===== config.mk =====
export PLATFORM = ihp-sg13g2
export DESIGN_NAME = pipe_stage_buf
export DESIGN_NICKNAME = d
export VERILOG_FILES = /design/src/rtl/pipe_stage_buf.sv
export SDC_FILE = /design/constraint.sdc
export NUM_CORES = 1
export LEC_CHECK = 0
export ABC_AREA = 1
export BUFFER_PORTS_ARGS = -buffer_cell sg13g2_buf_2
export CAP_MARGIN = 20
export CORE_MARGIN = 18
export CORE_UTILIZATION = 50
export DETAILED_ROUTE_END_ITERATION = 8
export PLACE_DENSITY = 0.82
export SYNTH_ARGS = -nofsm -noshare
export SYNTH_HDL_FRONTEND = slang
export SYNTH_SLANG_ARGS = --single-unit

===== constraint.sdc =====
create_clock -name clk -period 0.8 [get_ports clk]
set_input_delay 0.04 -clock clk [delete_from_list [all_inputs] [get_ports clk]]
set_output_delay 0.04 -clock clk [all_outputs]
set_load 0.05 [all_outputs]

===== src/rtl/pipe_stage_buf.sv =====
// pipe_stage_buf: parametrised inter-stage pipeline buffer.
// Carries one opaque payload through DEPTH entries with the core's
// valid/allowin handshake, per-stage ready_go gating, synchronous flush
// and an occupancy count.
//
// Ports:
//   clk, rst     sole clock; synchronous active-high reset
//   up_valid     upstream offers up_data
//   up_data      upstream payload (DATA_W bits)
//   up_allowin   buffer accepts up_data this cycle
//   ready_go     head entry may leave this cycle (stage hazard gate)
//   dn_allowin   downstream accepts this cycle
//   dn_valid     head entry present and ready_go asserted
//   dn_data      head entry payload
//   head_valid   head entry present, regardless of ready_go
//   flush        discard all held entries
//   count        number of held entries, 0..DEPTH
module pipe_stage_buf #(
    parameter int unsigned DATA_W = 64,
    parameter int unsigned DEPTH  = 1,
    localparam int unsigned CNT_W = $clog2(DEPTH + 1)
) (
    input  logic              clk,
    input  logic              rst,
    input  logic              up_valid,
    input  logic [DATA_W-1:0] up_data,
    output logic              up_allowin,
    input  logic              ready_go,
    input  logic              dn_allowin,
    output logic              dn_valid,
    output logic [DATA_W-1:0] dn_data,
    output logic              head_valid,
    input  logic              flush,
    output logic [CNT_W-1:0]  count
);

    localparam int unsigned PTR_W = (DEPTH > 1) ? $clog2(DEPTH) : 1;

    logic [DATA_W-1:0] mem [DEPTH];
    logic [PTR_W-1:0]  rd_ptr;
    logic [PTR_W-1:0]  wr_ptr;
    logic [CNT_W-1:0]  cnt_q;
    logic              full;
    logic              empty;
    logic              dn_fire;
    logic              up_fire;

    // Explicit wrap so non-power-of-2 depths index only 0..DEPTH-1;
    // with DEPTH = 1 the pointer is pinned at 0.
    function automatic logic [PTR_W-1:0] ptr_inc(input logic [PTR_W-1:0] p);
        if (p == PTR_W'(DEPTH - 1)) begin
            return '0;
        end
        return p + 1'b1;
    endfunction

    always_comb begin
        full       = (cnt_q == CNT_W'(DEPTH));
        empty      = (cnt_q == '0);
        head_valid = ~empty;
        dn_valid   = ~empty & ready_go;
        dn_fire    = dn_valid & dn_allowin;
        // A departing head frees its slot in the same cycle, which keeps
        // full throughput even at DEPTH = 1.
        up_allowin = ~full | dn_fire;
        up_fire    = up_valid & up_allowin & ~flush;
        dn_data    = mem[rd_ptr];
        count      = cnt_q;
    end

    always_ff @(posedge clk) begin
        if (rst) begin
            cnt_q  <= '0;
            rd_ptr <= '0;
            wr_ptr <= '0;
            for (int unsigned i = 0; i < DEPTH; i++) begin
                mem[i] <= '0;
            end
        end else if (flush) begin
            // A head sampled by downstream this cycle is already delivered;
            // dropping it with the rest is correct. mem is left as is.
            cnt_q  <= '0;
            rd_ptr <= '0;
            wr_ptr <= '0;
        end else begin
            if (up_fire) begin
                mem[wr_ptr] <= up_data;
                wr_ptr      <= ptr_inc(wr_ptr);
            end
            if (dn_fire) begin
                rd_ptr <= ptr_inc(rd_ptr);
            end
            case ({up_fire, dn_fire})
                2'b10:   cnt_q <= cnt_q + 1'b1;
                2'b01:   cnt_q <= cnt_q - 1'b1;
                default: cnt_q <= cnt_q;
            endcase
        end
    end

endmodule


==> results.json, run 1 <==
{
  "result_of_the_run": "complete, but fails checks",
  "failed_checks": "max-fanout violations, negative setup slack",
  "antennaDiodeCount": 0,
  "drt-wirelength-per-cell_um": 26.1,
  "register_area_mm2": 0.00319,
  "cell_internal_pwr_w": 0.00675,
  "floorplan.rows": 28,
  "clock_latency_on_the_worst_skew_pair_ps": 330,
  "chipHeight_um": 144,
  "min-delay-start": "rst",
  "crit_slowest_cell": "sg13g2_dfrbpq_2",
  "tightestPinTransition_ps": 192,
  "worst-path-buf-inv": 3,
  "synth_compound_gate_area_share_pct": 0.156,
  "area_of_placed_instances_mm2": 0.00756,
  "hold_depth": 4,
  "place.port_buffers": 137,
  "place_congestion": 0.542,
  "fin_skew_ps": 3.37,
  "tritoncts.num_buffers": 17,
  "timing.reg2reg.setup_slack_ps": -90,
  "metal3RoutedLength_um": 6230,
  "number_of_hold_violations_in_the_final_report": 0,
  "effective_utilization_at_floorplan_pct": 51.1,
  "finalNetCount": 705,
  "synth-warning-count": 1,
  "wl_um": 16900,
  "start_kind": "flop",
  "grt_antenna_before_repair": 0,
  "fanout_violations": 1,
  "place_ws_ps": -160,
  "unrepaired_setup_endpoints_after_global_routing": "true",
  "cts_htree_levels": 4,
  "antenna_violating_nets_post_route": 0,
  "timing.setup.critical_path_class": "reg -> reg",
  "crit_path_cell_trace": "nand2_2, buf_8, nand2_2, buf_8, buf_8, nand3_1, nand2_1",
  "final_design_area_no_fill_mm2": 0.00955,
  "post-route-period-util_pct": 111,
  "post_synth_inst_count": 304,
  "global_route.overflow_total": 0,
  "setup_viol_count_final": 61,
  "regToRegStartpoint": "count",
  "metal2Wirelength_um": 9720,
  "power_switching_share_pct": 20.2,
  "cts_tree": "built",
  "syn_avg_cell_area_um2": 19.1,
  "synth.ff_latch_count": 65,
  "detailedRoute.firstPassIterationCount": 4,
  "design.core.area_mm2": 0.0114,
  "holdPathEnd": "mem[0][20]",
  "final-max-slew-violation-count": 0,
  "fin_worst_hold_slack_ps": 14.6,
  "num-fill-cells": 419,
  "groute.usage.overall_pct": 11.1,
  "synth_area_mm2": 0.00581,
  "synthDominantCellAreaShare_pct": 54.8,
  "route.vias.total": 3511,
  "cts-root-to-sink-buffers": 2,
  "multi_input_comb_area_mm2": 0.00181,
  "drc_errors": 0,
  "drive_above_1_share_pct": 32.6,
  "crit_path_frequent_cell": "sg13g2_buf_8",
  "postLayoutSetupSlackWorst_ps": -89.3,
  "reg2reg_to": "mem[0][28]",
  "totalNegativeSetupSlack_ps": -3500,
  "clock_pin_slew_reported_for_the_worst_setup_and_hold_paths_after_clock_tree_synthesis_ps": 30,
  "floorplan.die_area_mm2": 0.0207,
  "timing.reg2reg.worst_path_depth": 7,
  "drt-vias-per-instance": 5.42,
  "drv_cap": 0,
  "post_synth_main_area_contributors": "sg13g2_dfrbpq_1 (55%), sg13g2_nand4_1 (12%), sg13g2_nand3_1 (10%), sg13g2_nand2_1 (8.1%), sg13g2_buf_8 (5.7%)",
  "slew_headroom_pct": 92.3,
  "global_route_wire_length_before_repair_um": 24700,
  "max_stage_delay_ps": 190,
  "n_tap_cell": 0,
  "p_switching_w": 0.00171,
  "power_density_mw_per_mm2": 886,
  "post-dp-hpwl_um": 11000,
  "clock_sink_count": 65,
  "synth_top_flop_cell": "sg13g2_dfrbpq_1",
  "netlist.top_cell.by_area": "sg13g2_dfrbpq_1",
  "p_comb_share_pct": 15.0,
  "crit_arrival_ps": 1100,
  "grt_start_max_net_pins": 17,
  "post_synth_most_frequent_cells": "sg13g2_dfrbpq_1 (65), sg13g2_nand2_1 (65), sg13g2_nand3_1 (64), sg13g2_nand4_1 (64), sg13g2_buf_8 (14)",
  "multiplexer_area_fraction_after_synthesis_pct": 0,
  "fmax_ghz": 1.12,
  "clkPwrFrac_pct": 30.1,
  "first_global_vias": 3475,
  "chipWidth_um": 144,
  "cell_leakage_power_nw": 208,
  "synth_cell_type_count": 17,
  "setup.worst_path.end_class": "flop",
  "min_path_type": "in -> reg",
  "synth_xor_area_share_pct": 0,
  "num_io_pins": 138,
  "synth_comb_area_leader": "simple AND/OR/NAND/NOR gates",
  "timing.critical_path.max_delay_family": "buffers and inverters",
  "worstPathRequired_ps": 1010,
  "timing.critical_path.fanout_max": 8,
  "share_of_synthesized_area_occupied_by_flip_flops_and_latches_pct": 54.8,
  "flow.area_growth_from_synthesis_pct": 64.4,
  "post-route-min-period_ps": 889,
  "share_seq_of_total_power_pct": 54.9,
  "route.metal4.wl_um": 954,
  "synth_simple_gate_area_share_pct": 31.0,
  "clockRootBuffer": "sg13g2_buf_4",
  "ir_drop_mv": 12.5,
  "initialDrtViolationCount": 299
}
## what timing repair did
action | 4_1_cts | 5_1_grt
resized for setup | 21 | 23
pin swaps | 1 | 3
setup endpoints to repair | 19 | 69
setup buffers | 3 | 4
hold endpoints to repair | 65 | 0
hold buffers | 66 | 0
## cells by family (layout without fill, tap and decap cells)
| logic type | Yosys count | in the layout |
|---|---|---|
| and+or+nand+nor | 198 | 198 |
| DFF | 65 | 65 |
| buffers and inverters | 39 | 319 |
| other | 1 | 65 |
| AOI/OAI and AO/OA | 1 | 1 |
## power by group through the flow
stage / clock network [W] / logic [W] / registers [W]
floorplan: 0 / 0.000379 / 0.00492
global placement: 0 / 0.000908 / 0.00468
detailed placement: 0 / 0.000925 / 0.00468
CTS: 0.00257 / 0.00116 / 0.00464
global route: 0.00273 / 0.00134 / 0.00465
finish: 0.00255 / 0.00127 / 0.00465
## worst max path at each step
stage | to | cells past startpoint | startpoint
after floorplan | mem[0][40] | 6 | count
after global placement | mem[0][11] | 6 | rst
after CTS | mem[0][59] | 7 | count
after detailed placement | mem[0][9] | 7 | rst
after global routing | mem[0][30] | 7 | count
final | mem[0][28] | 7 | count
## worst min-delay path, delay by kind of cell
family,cells,cell delay [ps]
buffers and inverters,2,150
and+or+nand+nor,2,120
## area by class of cell
| class | instances | area share, % |
|---|---|---|
| clock inverter | 15 | 0.855 |
| tie | 65 | 4.94 |
| timing repair buffer | 284 | 37.5 |
| inverter | 3 | 0.266 |
| sequential | 65 | 33.4 |
| multi-input combinational | 199 | 19.0 |
| clock buffer | 17 | 4.10 |
## layout by cell type (no fill, tap or decap), drive strengths merged
cell type / synthesis / final
buf: 36 / 235
nand2: 68 / 68
dlygate4sd3: 0 / 66
tiehi: 1 / 65
dfrbpq: 65 / 65
nand3: 64 / 64
nand4: 64 / 64
inv: 3 / 18
nor2: 1 / 1
nand2b: 1 / 1
a21oi: 1 / 1
## metrics by stage
stage	util (%)	std cells	total power [W]
2_1_floorplan	-	368	0.00530
3_3_place_gp	66.3	542	0.00559
3_5_place_dp	66.4	543	0.00561
4_1_cts	81.7	644	0.00838
5_1_grt	83.9	648	0.00873
6_report	83.9	648	0.00846
## routing by layer
| layer | up-vias | GRT usage, % | share of wire, % |
|---|---|---|---|
| Metal5 | - | 0 | 0.16 |
| Metal4 | 4 | 0.908 | 5.6 |
| Metal3 | 151 | 14.5 | 37 |
| Metal2 | 1599 | 31.1 | 57 |
| Metal1 | 1757 | - | - |
## flip-flops by register name, indices dropped and copies added, names as in the netlist
signal,flops
mem,64
count,1
No activity file was read; power rests on OpenSTA's default activity.
==> run 2, diff against run 1 <==
- CORE_UTILIZATION: 50 -> 30
- PLACE_DENSITY: 0.82 -> default
==> run 2 against run 1 <==
Against the previous run: the flow still finishes with violations (max-fanout violations, negative setup slack); combinational power decreased by 3%; die area rose by 48%; clock power increased by 69%; clock skew fell by 1.0 ps; critical path type is now reg -> out.
==> results.json, run 2 (synthesis results as in run 1) <==
{
  "drt-vias-per-instance": 5.05,
  "clock_latency_on_the_worst_skew_pair_ps": 290,
  "failed_checks": "max-fanout violations, negative setup slack",
  "wl_um": 15500,
  "n_tap_cell": 0,
  "globalRoutemetal4Util_pct": 0,
  "drt-wirelength-per-cell_um": 24.4,
  "cts-root-to-sink-buffers": 2,
  "num-fill-cells": 1036,
  "slew_headroom_pct": 93.1,
  "place.port_buffers": 137,
  "register_name_with_the_most_flops": "mem",
  "ir_drop_mv": 19.9,
  "flow.area_growth_from_synthesis_pct": 69.3,
  "num_io_pins": 138,
  "crit_path_cell_trace": "nand2_2, buf_8, buf_16, buf_16",
  "cts_tree": "built",
  "largest_register_ff_count": 64,
  "numPlacedInstances": 533,
  "layout.core_utilization_pct": 52.1,
  "grt_antenna_before_repair": 0,
  "initialDrtViolationCount": 190,
  "detailedRoute.firstPassIterationCount": 4,
  "timing.critical_path.fanout_max": 7,
  "fin_worst_hold_slack_ps": 47.0,
  "crit_arrival_ps": 810,
  "clockRootBuffer": "sg13g2_buf_8",
  "groute.usage.overall_pct": 6.87,
  "floorplan.die_area_mm2": 0.0307,
  "busiest_layer": "Metal2",
  "tightestPinTransition_ps": 172,
  "regToRegStartpoint": "count",
  "fmax_ghz": 1.18,
  "tritoncts.num_buffers": 17,
  "setup.worst_path.end_class": "output port",
  "post-route-period-util_pct": 106,
  "min-delay-start": "rst",
  "fanout_violations": 1,
  "reg2reg_to": "mem[0][35]",
  "crit_slowest_cell": "sg13g2_dfrbpq_2",
  "mostFrequentLayoutCell": "sg13g2_buf_2",
  "timing.reg2reg.worst_path_depth": 7,
  "timing.critical_path.max_delay_family": "buffers and inverters",
  "fin_skew_ps": 2.33,
  "post-dp-hpwl_um": 11400,
  "timing.reg2reg.setup_slack_ps": -40,
  "floorplan.rows": 36,
  "drive_above_1_share_pct": 32.8,
  "final-max-slew-violation-count": 0,
  "antenna_violating_nets_post_route": 0,
  "min_path_type": "in -> reg",
  "grt_start_max_net_pins": 17,
  "instances_no_fill": 638,
  "cell_leakage_power_nw": 660,
  "unrepaired_setup_endpoints_after_global_routing": "true",
  "chipWidth_um": 175,
  "post-route-min-period_ps": 849,
  "chipHeight_um": 175,
  "start_kind": "flop",
  "holdPathEnd": "mem[0][9]",
  "power_density_mw_per_mm2": 1030,
  "number_of_hold_violations_in_the_final_report": 0,
  "clock_pin_slew_reported_for_the_worst_setup_and_hold_paths_after_clock_tree_synthesis_ps": 30,
  "max_stage_delay_ps": 190,
  "result_of_the_run": "complete, but fails checks",
  "global_route.overflow_total": 0,
  "postLayoutSetupSlackWorst_ps": -49.3,
  "drv_cap": 0,
  "first_global_vias": 3305,
  "timing.setup.critical_path_class": "reg -> out",
  "setup_viol_count_final": 11,
  "final_cell_mix": "sg13g2_buf_2 (148), sg13g2_dlygate4sd3_1 (66), sg13g2_tiehi (65)",
  "hold_depth": 4,
  "finalNetCount": 695,
  "cts_htree_levels": 4,
  "place_ws_ps": -220,
  "clock_sink_count": 65,
  "effective_utilization_at_floorplan_pct": 30.8,
  "drc_errors": 0,
  "global_route_wire_length_before_repair_um": 23400,
  "design.core.area_mm2": 0.0189,
  "metal2_usage_pct": 18.5,
  "place_congestion": 0.535,
  "antennaDiodeCount": 0,
  "crit_path_frequent_cell": "sg13g2_buf_16",
  "worst-path-buf-inv": 3,
  "grtUsagemetal3_pct": 9.97,
  "route.vias.total": 3224,
  "worstPathRequired_ps": 760
}
run 2: cell count changes in the layout (fill, tap and decap cells not counted), sizes merged:
| cell | before | now |
|---|---|---|
| buf | 235 | 225 |
run 2: worst max path at each step:
stage          startpoint    endpoint  slack [ps]  cells past startpoint
6_report            count  up_allowin         -50                      4
5_1_grt             count  up_allowin        -100                      4
4_1_cts             count  up_allowin         -60                      4
3_5_place_dp          rst  mem[0][28]        -220                      7
3_3_place_gp     ready_go  mem[0][30]         -10                      7
2_1_floorplan       count  mem[0][40]         -20                      6
run 2: timing repair:
action,CTS,global route
hold buffers,66,0
endpoints found under the setup margin,26,64
setup buffers,2,5
resized for setup,12,25
endpoints found under the hold margin,65,0
run 2: where the power goes:
| part | internal, W | switching [W] |
|---|---|---|
| Sequential | 0.00459 | 0.0000530 |
| Clock | 0.00304 | 0.00125 |
| Combinational | 0.000598 | 0.000637 |
| Total | 0.00823 | 0.00194 |
run 2: worst min-delay path, stage by stage:
cell,delay [ps]
sg13g2_buf_2,60
sg13g2_inv_2,100
sg13g2_nand3_1,70
sg13g2_nand2_1,40
run 2: area by class of cell:
cell class	count	area (um^2)	share of cell area (%)
clock inverter	15	81.6	0.830
timing repair buffer	274	3510	35.7
tie	65	472	4.80
sequential	65	3190	32.4
inverter	3	25.4	0.258
multi-input combinational	199	1810	18.4
clock buffer	17	749	7.62
run 2: metrics by stage:
stage	TNS [ps]	instance area (um^2)	total power, W
detailed placement	-3050	7540	0.00562
global placement	-28.8	7530	0.00560
global route	-2160	9840	0.0105
finish	-224	9840	0.0102
CTS	-332	9560	0.0102
floorplan	-1150	6280	0.00530
run 2: layer usage:
metal / routed length [um] / share of wire, %
Metal3: 6330 / 41
Metal2: 8930 / 57
Metal5: 4 / 0.026
Metal4: 278 / 1.8
